File: src/rtl/pulse_train_gen_pkg.sv
// Shared definitions for output-timing blocks: phase encodings and default holdoff.
package pulse_train_gen_pkg;

  // Phase encodings, fixed so that other output-timing blocks can decode them.
  typedef enum logic [1:0] {
    StIdle  = 2'd0,
    StHigh  = 2'd1,
    StLow   = 2'd2,
    StGuard = 2'd3
  } pt_state_e;

  // Minimum low time in clk cycles that keeps far-end debouncers and edge
  // detectors able to resolve every edge.
  localparam int unsigned DefaultHoldoff = 16;

endpackage

File: src/rtl/pulse_train_gen_cycle_timer.sv
// Loadable down-counter shared by the HIGH, LOW and GUARD phases.
// A load of value V starts a V-cycle duration; expired is high on its last cycle.
module pulse_train_gen_cycle_timer
  import pulse_train_gen_pkg::*;
#(
  parameter int unsigned TBITS = 16
) (
  input  logic             clk,
  input  logic             rst_n,
  input  logic             load,
  input  logic [TBITS-1:0] value,
  input  logic             en,
  output logic             expired
);

  logic [TBITS-1:0] cnt_q, cnt_d;

  // Next count: load value-1, otherwise count down and park at zero (never wraps).
  always_comb begin
    cnt_d = cnt_q;
    if (load) begin
      cnt_d = (value == '0) ? '0 : value - TBITS'(1);
    end else if (en && (cnt_q != '0)) begin
      cnt_d = cnt_q - TBITS'(1);
    end
  end

  // Count register with synchronous reset.
  always_ff @(posedge clk) begin
    if (!rst_n) begin
      cnt_q <= '0;
    end else begin
      cnt_q <= cnt_d;
    end
  end

  assign expired = (cnt_q == '0);

endmodule

File: src/rtl/pulse_train_gen.sv
// Burst pulse generator: on start, emits N pulses of H active cycles followed by
// L idle cycles, with L never shorter than HOLDOFF. abort drops the pin to idle
// and holds busy for a HOLDOFF guard so the far end still sees a clean low.
module pulse_train_gen
  import pulse_train_gen_pkg::*;
#(
  parameter int unsigned TBITS      = 16,
  parameter int unsigned NBITS      = 8,
  parameter int unsigned HOLDOFF    = DefaultHoldoff,
  parameter logic        IDLE_LEVEL = 1'b0
) (
  input  logic             clk,
  input  logic             rst_n,
  input  logic             start,
  input  logic             abort,
  input  logic [TBITS-1:0] high_cycles,
  input  logic [TBITS-1:0] low_cycles,
  input  logic [NBITS-1:0] pulses,
  output logic             pulse_out,
  output logic             busy,
  output logic             done
);

  // A zero holdoff would make the guard phase ill-defined; treat it as one cycle.
  localparam logic [TBITS-1:0] HoldoffT    = (HOLDOFF == 0) ? TBITS'(1) : TBITS'(HOLDOFF);
  localparam logic             ActiveLevel = ~IDLE_LEVEL;

  pt_state_e        state_q, state_d;
  logic             pulse_q, pulse_d;
  logic             busy_q, busy_d;
  logic             done_q, done_d;
  logic [TBITS-1:0] h_q, h_d;
  logic [TBITS-1:0] l_q, l_d;
  logic [NBITS-1:0] rem_q, rem_d;

  logic [TBITS-1:0] h_clamp, l_clamp;
  logic [NBITS-1:0] rem_dec;

  logic             tmr_load;
  logic [TBITS-1:0] tmr_value;
  logic             tmr_en;
  logic             tmr_expired;

  pulse_train_gen_cycle_timer #(
    .TBITS (TBITS)
  ) u_timer (
    .clk     (clk),
    .rst_n   (rst_n),
    .load    (tmr_load),
    .value   (tmr_value),
    .en      (tmr_en),
    .expired (tmr_expired)
  );

  // Phase sequencing, timer control and next-state of all registered outputs.
  always_comb begin
    h_clamp = (high_cycles == '0) ? TBITS'(1) : high_cycles;
    l_clamp = (low_cycles < HoldoffT) ? HoldoffT : low_cycles;
    rem_dec = rem_q - NBITS'(1);

    state_d   = state_q;
    pulse_d   = pulse_q;
    busy_d    = busy_q;
    done_d    = 1'b0;
    h_d       = h_q;
    l_d       = l_q;
    rem_d     = rem_q;
    tmr_load  = 1'b0;
    tmr_value = h_q;
    tmr_en    = 1'b0;

    case (state_q)
      StIdle: begin
        pulse_d = IDLE_LEVEL;
        busy_d  = 1'b0;
        // abort in the same cycle suppresses the start.
        if (start && !abort && (pulses != '0)) begin
          h_d       = h_clamp;
          l_d       = l_clamp;
          rem_d     = pulses;
          tmr_load  = 1'b1;
          tmr_value = h_clamp;
          pulse_d   = ActiveLevel;
          busy_d    = 1'b1;
          state_d   = StHigh;
        end
      end

      StHigh: begin
        tmr_en = 1'b1;
        if (abort) begin
          pulse_d   = IDLE_LEVEL;
          tmr_load  = 1'b1;
          tmr_value = HoldoffT;
          state_d   = StGuard;
        end else if (tmr_expired) begin
          pulse_d   = IDLE_LEVEL;
          tmr_load  = 1'b1;
          tmr_value = l_q;
          state_d   = StLow;
        end
      end

      StLow: begin
        tmr_en = 1'b1;
        if (abort) begin
          pulse_d   = IDLE_LEVEL;
          tmr_load  = 1'b1;
          tmr_value = HoldoffT;
          state_d   = StGuard;
        end else if (tmr_expired) begin
          rem_d = rem_dec;
          if (rem_dec == '0) begin
            busy_d  = 1'b0;
            done_d  = 1'b1;
            state_d = StIdle;
          end else begin
            pulse_d   = ActiveLevel;
            tmr_load  = 1'b1;
            tmr_value = h_q;
            state_d   = StHigh;
          end
        end
      end

      StGuard: begin
        // Further aborts are ignored; the guard simply runs out.
        tmr_en = 1'b1;
        if (tmr_expired) begin
          busy_d  = 1'b0;
          state_d = StIdle;
        end
      end

      default: begin
        pulse_d = IDLE_LEVEL;
        busy_d  = 1'b0;
        state_d = StIdle;
      end
    endcase
  end

  // State and output registers; reset overrides start and abort.
  always_ff @(posedge clk) begin
    if (!rst_n) begin
      state_q <= StIdle;
      pulse_q <= IDLE_LEVEL;
      busy_q  <= 1'b0;
      done_q  <= 1'b0;
      h_q     <= '0;
      l_q     <= '0;
      rem_q   <= '0;
    end else begin
      state_q <= state_d;
      pulse_q <= pulse_d;
      busy_q  <= busy_d;
      done_q  <= done_d;
      h_q     <= h_d;
      l_q     <= l_d;
      rem_q   <= rem_d;
    end
  end

  assign pulse_out = pulse_q;
  assign busy      = busy_q;
  assign done      = done_q;

  a_done_not_busy: assert property (@(posedge clk) disable iff (!rst_n) done_q |-> !busy_q);
  a_active_busy:   assert property (@(posedge clk) disable iff (!rst_n)
                                    (pulse_q == ActiveLevel) |-> busy_q);

endmodule

File: config.mk
export PLATFORM = ihp-sg13g2
export DESIGN_NAME = pulse_train_gen
export DESIGN_NICKNAME = d
export VERILOG_FILES = /design/src/rtl/pulse_train_gen_pkg.sv /design/src/rtl/pulse_train_gen_cycle_timer.sv /design/src/rtl/pulse_train_gen.sv
export SDC_FILE = /design/constraint.sdc
export NUM_CORES = 1
export LEC_CHECK = 0
export BUFFER_PORTS_ARGS = -buffer_cell sg13g2_buf_4
export CORE_AREA = 35 35 157 160
export CTS_BUF_LIST = sg13g2_buf_4 sg13g2_buf_8
export DETAILED_ROUTE_END_ITERATION = 6
export DIE_AREA = 0 0 192 195
export GPL_TIMING_DRIVEN = 1
export MAX_ROUTING_LAYER = Metal4
export PLACE_DENSITY = 0.79
export SLEW_MARGIN = 40
export SYNTH_ARGS = -nofsm -noshare
export SYNTH_HDL_FRONTEND = slang
export SYNTH_SLANG_ARGS = --single-unit
File: constraint.sdc
create_clock -name clk -period 5.31 [get_ports clk]
set_clock_uncertainty 0.05 [all_clocks]
set_input_delay 0.2655 -clock clk [delete_from_list [all_inputs] [get_ports clk]]
set_output_delay 0.2655 -clock clk [all_outputs]
set_load 0.02 [all_outputs]
==> results of run 1 <==
[tightest hold or removal path, delay by kind of cell]
kind | cells | cell delay (ns)
AND/OR/NAND/NOR | 1 | 0.03
AO/OA/AOI/OAI | 1 | 0.05
buffers and inverters | 1 | 0.06
[state kept, by name (all words and copies together), names as in the netlist]
name           count
u_timer.cnt_q     16
rem_q              8
done               1
pulse_out          1
h_q               16
busy               1
state_q            2
l_q               16
[cell usage in the layout (no fill, tap or decap), types with 14 or more instances in the layout]
cell type and n:
nand2_1 82, dfrbpq_1 61, tiehi 61, a21oi_1 54, nor2_1 48, o21ai_1 48
buf_4 47, buf_1 44, a22oi_1 28, nand3_1 26, nand2b_1 16, buf_8 16
nor3_1 15, nor4_1 15, inv_1 14
[cells by family after synthesis]
group | count (synthesis) | synth area share, %
buf+inv | 61 | 7.498
compound gates | 145 | 17.93
flops | 61 | 37.31
other cells | 1 | 0.09061
simple gates | 288 | 33.78
xor+xnor | 10 | 1.812
mux | 7 | 1.586
[how the worst max path moves through the flow]
stage / to / start / cells past startpoint / slack [ns]
after floorplan: u_timer.cnt_q[4]$_SDFFE_PN0P_ / u_timer.cnt_q[0]$_SDFFE_PN0P_ / 15 / 3.30
after global placement: u_timer.cnt_q[7]$_SDFFE_PN0P_ / u_timer.cnt_q[0]$_SDFFE_PN0P_ / 12 / 2.64
after detailed placement: u_timer.cnt_q[7]$_SDFFE_PN0P_ / u_timer.cnt_q[0]$_SDFFE_PN0P_ / 12 / 2.49
after CTS: u_timer.cnt_q[7]$_SDFFE_PN0P_ / u_timer.cnt_q[0]$_SDFFE_PN0P_ / 12 / 2.48
after global routing: u_timer.cnt_q[7]$_SDFFE_PN0P_ / u_timer.cnt_q[0]$_SDFFE_PN0P_ / 12 / 2.21
final: u_timer.cnt_q[7]$_SDFFE_PN0P_ / u_timer.cnt_q[10]$_SDFFE_PN0P_ / 11 / 2.42
[through the flow]
step           power (W)  instance area (um2)
3_5_place_dp    0.001492                 8892
2_1_floorplan   0.001461                 8446
5_1_grt         0.001971                 9301
3_3_place_gp    0.001466                 8892
4_1_cts         0.001860                 9301
6_report        0.001869                 9301
[layout make-up]
type	count	area (um2)	area share, %
tie cells	61	442.7	4.760
repair buffers	90	987.0	10.61
flip-flops and latches	61	2988	32.13
inverters	11	59.88	0.6438
clock buffers	17	391.9	4.214
multi-input cells	450	4414	47.46
clock inverters	3	16.33	0.1756
[cells in the mapped netlist (7+ instances only)]
library cell / number
a21oi_1: 54
a221oi_1: 7
a22oi_1: 28
and2_1: 10
and3_1: 9
and4_1: 10
buf_1: 28
buf_2: 9
buf_4: 8
dfrbpq_1: 61
inv_1: 11
mux2_1: 7
nand2_1: 82
nand2b_1: 16
nand3_1: 26
nand4_1: 13
nor2_1: 48
nor2b_1: 9
nor3_1: 15
nor4_1: 15
nor4_2: 9
o21ai_1: 48
or2_1: 10
xnor2_1: 9
[power by group through the flow]
| stage | clock network [W] | registers, W | logic, W |
|---|---|---|---|
| floorplan | 0 | 0.000782 | 0.000679 |
| global placement | 0 | 0.000793 | 0.000672 |
| detailed placement | 0 | 0.000798 | 0.000694 |
| CTS | 0.000368 | 0.000792 | 0.000699 |
| global route | 0.000389 | 0.000801 | 0.000781 |
| finish | 0.000361 | 0.000793 | 0.000715 |
[layer usage]
| metal | vias to the layer above | GRT usage, % | routed length [um] |
|---|---|---|---|
| Metal1 | 2265 | - | - |
| Metal2 | 2106 | 15.56 | 8540 |
| Metal3 | 250 | 10.79 | 8214 |
| Metal4 | 0 | 0.06860 | 1291 |
| Metal5 | - | - | 0 |
==> qor.yml, run 1 <==
synthesis:
  ys.warnings.count: 1
  netlist-cell-type-count: 36
  ys.flop_type: "dfrbpq_1"
  ys_seq_elements: 61
  syn_area_um2: 8011
  yosysTopAreaCell: "dfrbpq_1"
  synthTopCellsByArea: "dfrbpq_1, nand2_1, a21oi_1, o21ai_1, nor2_1"
  synthCells: 573
  synth_top_area_share_pct: 37.31
  yosysSeqAreaShare_pct: 37.31
  syn-mean-instance-area_um2: 13.98
critical_path:
  r2r_end: "u_timer.cnt_q[7]$_SDFFE_PN0P_"
  crit_buf_inv: 2
  crit_type: "reg -> reg"
  cp_top_family: "simple AND/OR/NAND/NOR gates"
  slowest_delay_ns: 0.51
  r2r-start: "u_timer.cnt_q[10]$_SDFFE_PN0P_"
  crit_chain: "nor4_2, nand4_1, o21ai_1, and4_2, nand4_1, nor3_2, a21oi_2, buf_1, buf_1, a221oi_1, nor3_1"
  worstPathMaxFanout: 8
  crit_slowest_cell: "nand4_1"
  required_ns: 5.47
  crit_arrival_ns: 3.05
  start_kind: "flip-flop"
  rrSetupSlack_ns: 2.42
  r2r_cells: 11
  end_kind: "flip-flop"
cts:
  clk_pin_slew_ns: 0.03
  cts_tree: "built"
  cts_setup_buffers: 0
  hold_buffers: 0
  cts.path.max_buffers: 2
  cts_root_buf: "buf_4"
  clk_latency_ns: 0.33
  numCtsBuffers: 17
  cts_sinks: 61
  cts_resized: 0
  cts_htree_levels: 4
global_routing:
  grt_max_degree: 17
  grt_pass1_vias: 4549
  antenna_found_initial: 0
  grt_remaining_overflow: 0
  grt_use_total_pct: 8.951
  grt_pass1_wl_um: 28890
worst_hold_path:
  min_to: "l_q[9]$_SDFFE_PN0P_"
  min_from: "low_cycles[9]"
  hold_class: "in -> reg"
  holdPathStages: 3
detailed_routing:
  first_pass_iters: 4
  routed_via_density: 6.668
  vias: 4621
  finalWirelength_um: 18050
  drcViolationCount: 0
  post_drt_wl_per_cell_um: 26.04
  ant_nets: 0
  drt_iter0_markers: 320
cells_and_area:
  diodes: 0
  final_util_pct: 63.07
  drive_gt1_share_pct: 11.40
  fillers: 788
  instances_no_fill: 693
  syn_to_final_growth_pct: 16.10
  finalNetCount: 736
placement:
  place_ws_ns: 2.495
  dp_hpwl_um: 14620
  gpl.final_weighted_congestion: 0.6603
  dp_cells: 673
  port_buffers: 46
pwr:
  total_leakage_power_nw: 388.1
  p_sw_w: 0.0006396
  internal_power_w: 0.001229
  seqPwrFrac_pct: 42.4
  swShare_pct: 34.22
  powerDensity_nw_per_um2: 201.0
  p_clk_share_pct: 19.3
  irDropWorstVdd_mv: 2.858
  power_frac_comb_pct: 38.2
floorplanning:
  fp.dieArea_um2: 37440
  num_tap_cells: 0
  start_util_pct: 54.32
  chipHeight_um: 195
  io_pins: 47
  core_area_um2: 14750
  fp-row-count: 32
  chipWidth_um: 192
status:
  violations: "fanout limit"
  status: "finished with violations"
sta:
  max_freq_ghz: 0.3459
  drv_fanout: 1
  relSlewSlack_pct: 78.29
  slew_violations: 0
  rsz0062_at_grt: "false"
  finalHoldViolations: 0
  fin_crit_ns: 2.891
  setup-tns-final_ns: 0
  setup_viol: 0
  whs_ns: 0.05650
  period_share_pct: 54.45
  setup_slack_ns: 2.419
  tightest_slew_ns: 0.5444
run:
  maxCapViolCount: 0
No activity file was read; power rests on OpenSTA's default activity.
==> run 2: changes to the inputs <==
Settings changed: ABC_AREA from default to 1, CORE_AREA 35 35 157 160 to 35 35 152 155, DIE_AREA 0 0 192 195 to 0 0 187 190.
Clock period 5.31 ns to 2.9 ns, I/O delays scaled along.
==> qor.yml, run 2 <==
sta:
  slew_violations: 0  # unchanged
  max_freq_ghz: 0.3090  # -11%
  fin_crit_ns: 3.236  # +0.3449 ns
  relSlewSlack_pct: 85.38  # +7.1 points
  tightest_slew_ns: 0.3666  # -0.1778 ns
  finalHoldViolations: 0  # unchanged
  rsz0062_at_grt: "true"
  period_share_pct: 111.6  # +57 points
  drv_fanout: 1  # unchanged
  setup_slack_ns: -0.3361  # -2.755 ns
  setup_viol: 15  # +15
cells_and_area:
  final_util_pct: 74.25  # +11 points
  top_regs: "h_q (16), l_q (16), u_timer.cnt_q (16)"
  layout_commonest_cell: "buf_1"
  syn_to_final_growth_pct: 38.30
  drive_gt1_share_pct: 13.18  # +1.8 points
  finalNetCount: 855  # +16%
  fin_area_um2: 10150  # +9.1%
  diodes: 0  # unchanged
  final_cell_mix: "buf_1, a21oi_1, inv_1"
synthesis:
  yosysSeqAreaShare_pct: 40.73  # +3.4 points
  synthTopCellsByArea: "dfrbpq_1, a21oi_1, o21ai_1, nand2_1, nand3_1"
  syn-mean-instance-area_um2: 13.22  # -5.4%
  ys.warnings.count: 1  # unchanged
  synth_top_area_share_pct: 40.73  # +3.4 points
  yosysTopAreaCell: "dfrbpq_1"
  netlist-cell-type-count: 28  # -22%
  synth.most_common_cell: "a21oi_1"
  synthTopCellsByCount: "a21oi_1, nand2_1, o21ai_1"
  ys.flop_type: "dfrbpq_1"
  ys_seq_elements: 61  # unchanged
  synthCells: 555  # -3.1%
  syn_area_um2: 7337  # -8.4%
detailed_routing:
  post_drt_wl_per_cell_um: 24.42  # -6.2%
  finalWirelength_um: 19830  # +9.9%
  drcViolationCount: 0  # unchanged
  drt_iter0_markers: 420  # +31%
  routed_via_density: 6.026  # -9.6%
  vias: 4893  # +5.9%
  ant_nets: 0  # unchanged
  first_pass_iters: 4  # unchanged
status:
  violations: "fanout limit, setup timing"
  status: "finished with violations"
floorplanning:
  num_tap_cells: 0  # unchanged
  fp.dieArea_um2: 35530  # -5.1%
  io_pins: 47  # unchanged
  chipHeight_um: 190  # -2.6%
  core_area_um2: 13670  # -7.3%
  chipWidth_um: 187  # -2.6%
  fp-row-count: 31  # -3.1%
  start_util_pct: 53.68  # -0.63 points
global_routing:
  antenna_found_initial: 0  # unchanged
  grt_use_total_pct: 9.016  # +0.064 points
  grt_remaining_overflow: 0  # unchanged
  grt_max_degree: 17  # unchanged
  metal4_usage_pct: 0  # -0.069 points
  grt_pass1_wl_um: 27270  # -5.6%
  gr-usage-metal3_pct: 9.946  # -0.84 points
  gr-usage-metal2_pct: 16.88  # +1.3 points
  busiest_layer: "Metal2"
  grt_pass1_vias: 4342  # -4.6%
placement:
  postPlaceCellArea_um2: 8488  # -4.6%
  gpl.final_weighted_congestion: 0.6371  # -3.5%
  place_ws_ns: -0.06571  # -2.560 ns
  port_buffers: 46  # unchanged
  dp_hpwl_um: 12500  # -15%
pwr:
  powerDensity_nw_per_um2: 370.1  # +84%
  seqPwrFrac_pct: 39.8  # -2.6 points
  internal_power_w: 0.002423  # +97%
  swShare_pct: 35.47  # +1.3 points
  p_sw_w: 0.001332  # +110%
  irDropWorstVdd_mv: 5.846  # +100%
  total_leakage_power_nw: 293.8  # -24%
  finalPower_w: 0.003755  # +100%
  power_frac_comb_pct: 42.4  # +4.2 points
  p_clk_share_pct: 17.8  # -1.5 points
cts:
  cts_htree_levels: 4  # unchanged
  cts.path.max_buffers: 2  # unchanged
  clk_pin_slew_ns: 0.03  # about the same
  cts_tree: "built"
  cts_sinks: 61  # unchanged
  clk_latency_ns: 0.34  # about the same
  cts_root_buf: "buf_4"
  numCtsBuffers: 17  # unchanged
critical_path:
  crit_end: "u_timer.cnt_q[13]$_SDFFE_PN0P_"
  crit_arrival_ns: 3.41  # +0.36 ns
  end_kind: "flip-flop"
  crit_type: "reg -> reg"
  start_kind: "flip-flop"
  rrSetupSlack_ns: -0.34  # -2.75 ns
  r2r-start: "u_timer.cnt_q[0]$_SDFFE_PN0P_"
  cpMostUsedCell: "buf_1"
  crit_slowest_cell: "dfrbpq_2"
  worstPathMaxFanout: 4  # -4
  cp-startpoint: "u_timer.cnt_q[0]$_SDFFE_PN0P_"
  required_ns: 3.07  # -2.40 ns
  r2r_cells: 32  # +21
  slowest_delay_ns: 0.20  # -0.31 ns
  r2r_end: "u_timer.cnt_q[13]$_SDFFE_PN0P_"
run:
  maxCapViolCount: 0  # unchanged
worst_hold_path:
  hold_class: "in -> reg"
## run 2: worst max-delay path: cells and delay by family, from the launching register on
family                 cells  cell delay (ns)
buffers and inverters     22             1.76
and+or+nand+nor            8             0.98
DFF                        1             0.20
AOI/OAI and AO/OA          2             0.14
## run 2: worst min-delay path by stage
stage / startpoint / to / cells past startpoint
2_1_floorplan: low_cycles[5] / l_q[5]$_SDFFE_PN0P_ / 2
3_3_place_gp: l_q[7]$_SDFFE_PN0P_ / l_q[7]$_SDFFE_PN0P_ / 2
3_5_place_dp: l_q[12]$_SDFFE_PN0P_ / l_q[12]$_SDFFE_PN0P_ / 2
4_1_cts: pulses[6] / rem_q[6]$_SDFFE_PN0P_ / 3
5_1_grt: pulses[6] / rem_q[6]$_SDFFE_PN0P_ / 3
6_report: pulses[6] / rem_q[6]$_SDFFE_PN0P_ / 3
## run 2: metrics by stage
step | TNS, ns | std cells | hold WS [ns]
floorplan | 0 | 615 | 0.1945
global placement | 0 | 678 | 0.2386
detailed placement | -0.3887 | 678 | 0.2454
CTS | 0 | 738 | 0.0001122
global route | -4.466 | 812 | 0.008856
finish | -2.007 | 812 | 0.007167
## run 2: area by class of cell
cell class                      instances  area [um2]
Multi-Input combinational cell        396        3721
Fill cell                             604        3520
Sequential cell                        61        2992
Timing Repair Buffer                  212        2246
Tie cell                               61       442.7
Clock buffer                           17       391.9
Inverter                               62       337.5
Clock inverter                          3       16.33
## run 2: power groups by stage
stage | Combinational, W | Sequential [W] | Clock [W]
finish | 0.00159 | 0.00149 | 0.000669
global route | 0.00173 | 0.00151 | 0.000710
CTS | 0.00127 | 0.00149 | 0.000674
detailed placement | 0.00122 | 0.00150 | 0
global placement | 0.00118 | 0.00149 | 0
floorplan | 0.000948 | 0.00147 | 0
## run 2: logic make-up after synthesis
kind of cell           share of synthesized area, %
AND/OR/NAND/NOR                               24.98
AO/OA/AOI/OAI                                 22.92
buffers and inverters                         9.101
flip-flops                                    40.73
XOR/XNOR                                      2.176
other                                       0.09892
## run 2: repair_timing
item / 4_1_cts / 5_1_grt
endpoints found under the setup margin: 15 / 16
setup buffers: 3 / 76
resized for setup: 0 / 22
pin swaps: 2 / 13
hold buffers: 37 / 0
endpoints found under the hold margin: 39 / 0
## run 2: layer usage
metal / routed length [um] / part of all wire, %
Metal2: 10050 / 51
Metal3: 7763 / 39
Metal4: 2015 / 10
Metal5: 0 / 0
==> run 3: changes to the inputs <==
Settings changed: CORE_AREA 35 35 152 155 to 18 18 135 138, DIE_AREA 0 0 187 190 to 0 0 153 156, PLACE_DENSITY 0.79 to 0.82.
Clock period 2.9 ns to 2.6 ns, I/O delays scaled along.
==> qor.yml, run 3 (synthesis results as in run 2) <==
sta:
  slew_violations: 0  # unchanged
  setup_viol: 16  # +1
  drv_fanout: 1  # unchanged
  max_freq_ghz: 0.3178  # +2.8%
  period_share_pct: 121.0  # +9.4 points
  finalHoldViolations: 0  # unchanged
  rsz0062_at_grt: "true"
  tightest_slew_ns: 0.3416  # -0.02505 ns
  whs_ns: 0.03414  # +0.02697 ns
  setup-tns-final_ns: -7.516  # -5.510 ns
  fin_crit_ns: 3.147  # -0.08939 ns
  setup_slack_ns: -0.5467  # -0.2106 ns
  relSlewSlack_pct: 86.38  # +1.0 points
global_routing:
  grt_remaining_overflow: 0  # unchanged
  grt_pass1_vias: 5124  # +18%
  grt_max_degree: 17  # unchanged
  antenna_found_initial: 0  # unchanged
  grt_use_total_pct: 16.58  # +7.6 points
  grt_pass1_wl_um: 32660  # +20%
critical_path:
  end_kind: "flip-flop"
  cpMostUsedCell: "buf_1"
  worstPathMaxFanout: 2  # -2
  slowest_delay_ns: 0.19  # about the same
  r2r-start: "u_timer.cnt_q[1]$_SDFFE_PN0P_"
  start_kind: "flip-flop"
  r2r_end: "u_timer.cnt_q[14]$_SDFFE_PN0P_"
  crit_type: "reg -> reg"
  required_ns: 2.76  # -0.31 ns
  crit_arrival_ns: 3.31  # -0.10 ns
  rrSetupSlack_ns: -0.55  # -0.21 ns
  cp-startpoint: "u_timer.cnt_q[1]$_SDFFE_PN0P_"
  r2r_cells: 34  # +6.3%
  crit_slowest_cell: "dfrbpq_2"
cells_and_area:
  drive_gt1_share_pct: 12.29  # -0.89 points
  diodes: 0  # unchanged
  fin_area_um2: 10640  # +4.8%
  syn_to_final_growth_pct: 44.98
  finalNetCount: 910  # +6.4%
  fillers: 542  # -10%
  layout_commonest_cell: "buf_1"
  top_regs: "h_q (16), l_q (16), u_timer.cnt_q (16)"
  final_cell_mix: "buf_1, a21oi_1, inv_1"
cts:
  cts_htree_levels: 4  # unchanged
  numCtsBuffers: 17  # unchanged
  cts_root_buf: "buf_4"
  cts_sinks: 61  # unchanged
  clk_pin_slew_ns: 0.04  # about the same
  cts.path.max_buffers: 2  # unchanged
  cts_tree: "built"
  clk_latency_ns: 0.33  # about the same
worst_hold_path:
  min_from: "pulses[7]"
  min_to: "rem_q[7]$_SDFFE_PN0P_"
  hold_class: "in -> reg"
  holdPathStages: 5  # +2
status:
  status: "finished with violations"
  violations: "fanout limit, setup timing"
floorplanning:
  start_util_pct: 53.68  # unchanged
  io_pins: 47  # unchanged
  num_tap_cells: 0  # unchanged
  fp.dieArea_um2: 23870  # -33%
  chipHeight_um: 156  # -18%
  fp-row-count: 31  # unchanged
  chipWidth_um: 153  # -18%
  core_area_um2: 13670  # unchanged
detailed_routing:
  ant_nets: 0  # unchanged
  drcViolationCount: 0  # unchanged
  post_drt_wl_per_cell_um: 22.97  # -5.9%
  finalWirelength_um: 20190  # +1.8%
  first_pass_iters: 5  # +1
  vias: 5343  # +9.2%
  drt_iter0_markers: 573  # +36%
  routed_via_density: 6.078  # +0.87%
pwr:
  irDropWorstVdd_mv: 8.223  # +41%
  finalPower_w: 0.004338  # +16%
  total_leakage_power_nw: 276.3  # -5.9%
  powerDensity_nw_per_um2: 407.7  # +10%
placement:
  port_buffers: 46  # unchanged
  place_ws_ns: -0.3031  # -0.2374 ns
  dp_hpwl_um: 12330  # -1.3%
  postPlaceCellArea_um2: 8702  # +2.5%
  gpl.final_weighted_congestion: 0.6496  # +2.0%
run:
  maxCapViolCount: 0  # unchanged
[run 3: what timing repair did]
action	4_1_cts	5_1_grt
gates cloned	0	0
setup buffers	99	13
endpoints found under the setup margin	16	23
hold endpoints to repair	41	0
hold buffers	39	0
pin swaps	10	14
resized for setup	4	13
[run 3: worst max path at each step]
stage	end	cells after the start
3_3_place_gp	u_timer.cnt_q[5]$_SDFFE_PN0P_	19
2_1_floorplan	u_timer.cnt_q[6]$_SDFFE_PN0P_	23
3_5_place_dp	u_timer.cnt_q[7]$_SDFFE_PN0P_	19
6_report	u_timer.cnt_q[14]$_SDFFE_PN0P_	34
5_1_grt	u_timer.cnt_q[2]$_SDFFE_PN0P_	24
4_1_cts	u_timer.cnt_q[7]$_SDFFE_PN0P_	22
[run 3: critical path: cells and delay by family (launching register included)]
kind	cells	cell delay, ns
flops	1	0.19
buf+inv	24	1.89
compound gates	2	0.13
simple gates	8	0.78
[run 3: report_power, final]
group,total [W],internal [W],switching (W)
clock network,0.000781,0.000480,0.000301
logic,0.00189,0.000765,0.00113
registers,0.00166,0.00155,0.000110
total,0.00434,0.00280,0.00154
[run 3: area by class of cell]
class / count / area [um2] / area share (%)
multi-input combinational: 396 / 3720 / 34.97
sequential: 61 / 2994 / 28.14
timing repair buffer: 267 / 2669 / 25.09
tie: 61 / 442.7 / 4.162
clock buffer: 17 / 391.9 / 3.684
inverter: 62 / 339.3 / 3.190
clock inverter: 15 / 81.65 / 0.7675
[run 3: metal layers]
metal / GRT usage [%] / vias to the layer above / wire length (um)
Metal3: 14.89 / 404 / 7381
Metal5: - / - / 0
Metal2: 32.29 / 2421 / 10120
Metal4: 3.152 / 0 / 2680
Metal1: - / 2518 / -
[run 3: stage by stage]
step | instances | util [%]
6_report | 879 | 77.83
5_1_grt | 879 | 77.83
4_1_cts | 872 | 77.03
3_5_place_dp | 705 | 63.67
3_3_place_gp | 705 | 63.67
2_1_floorplan | 615 | -
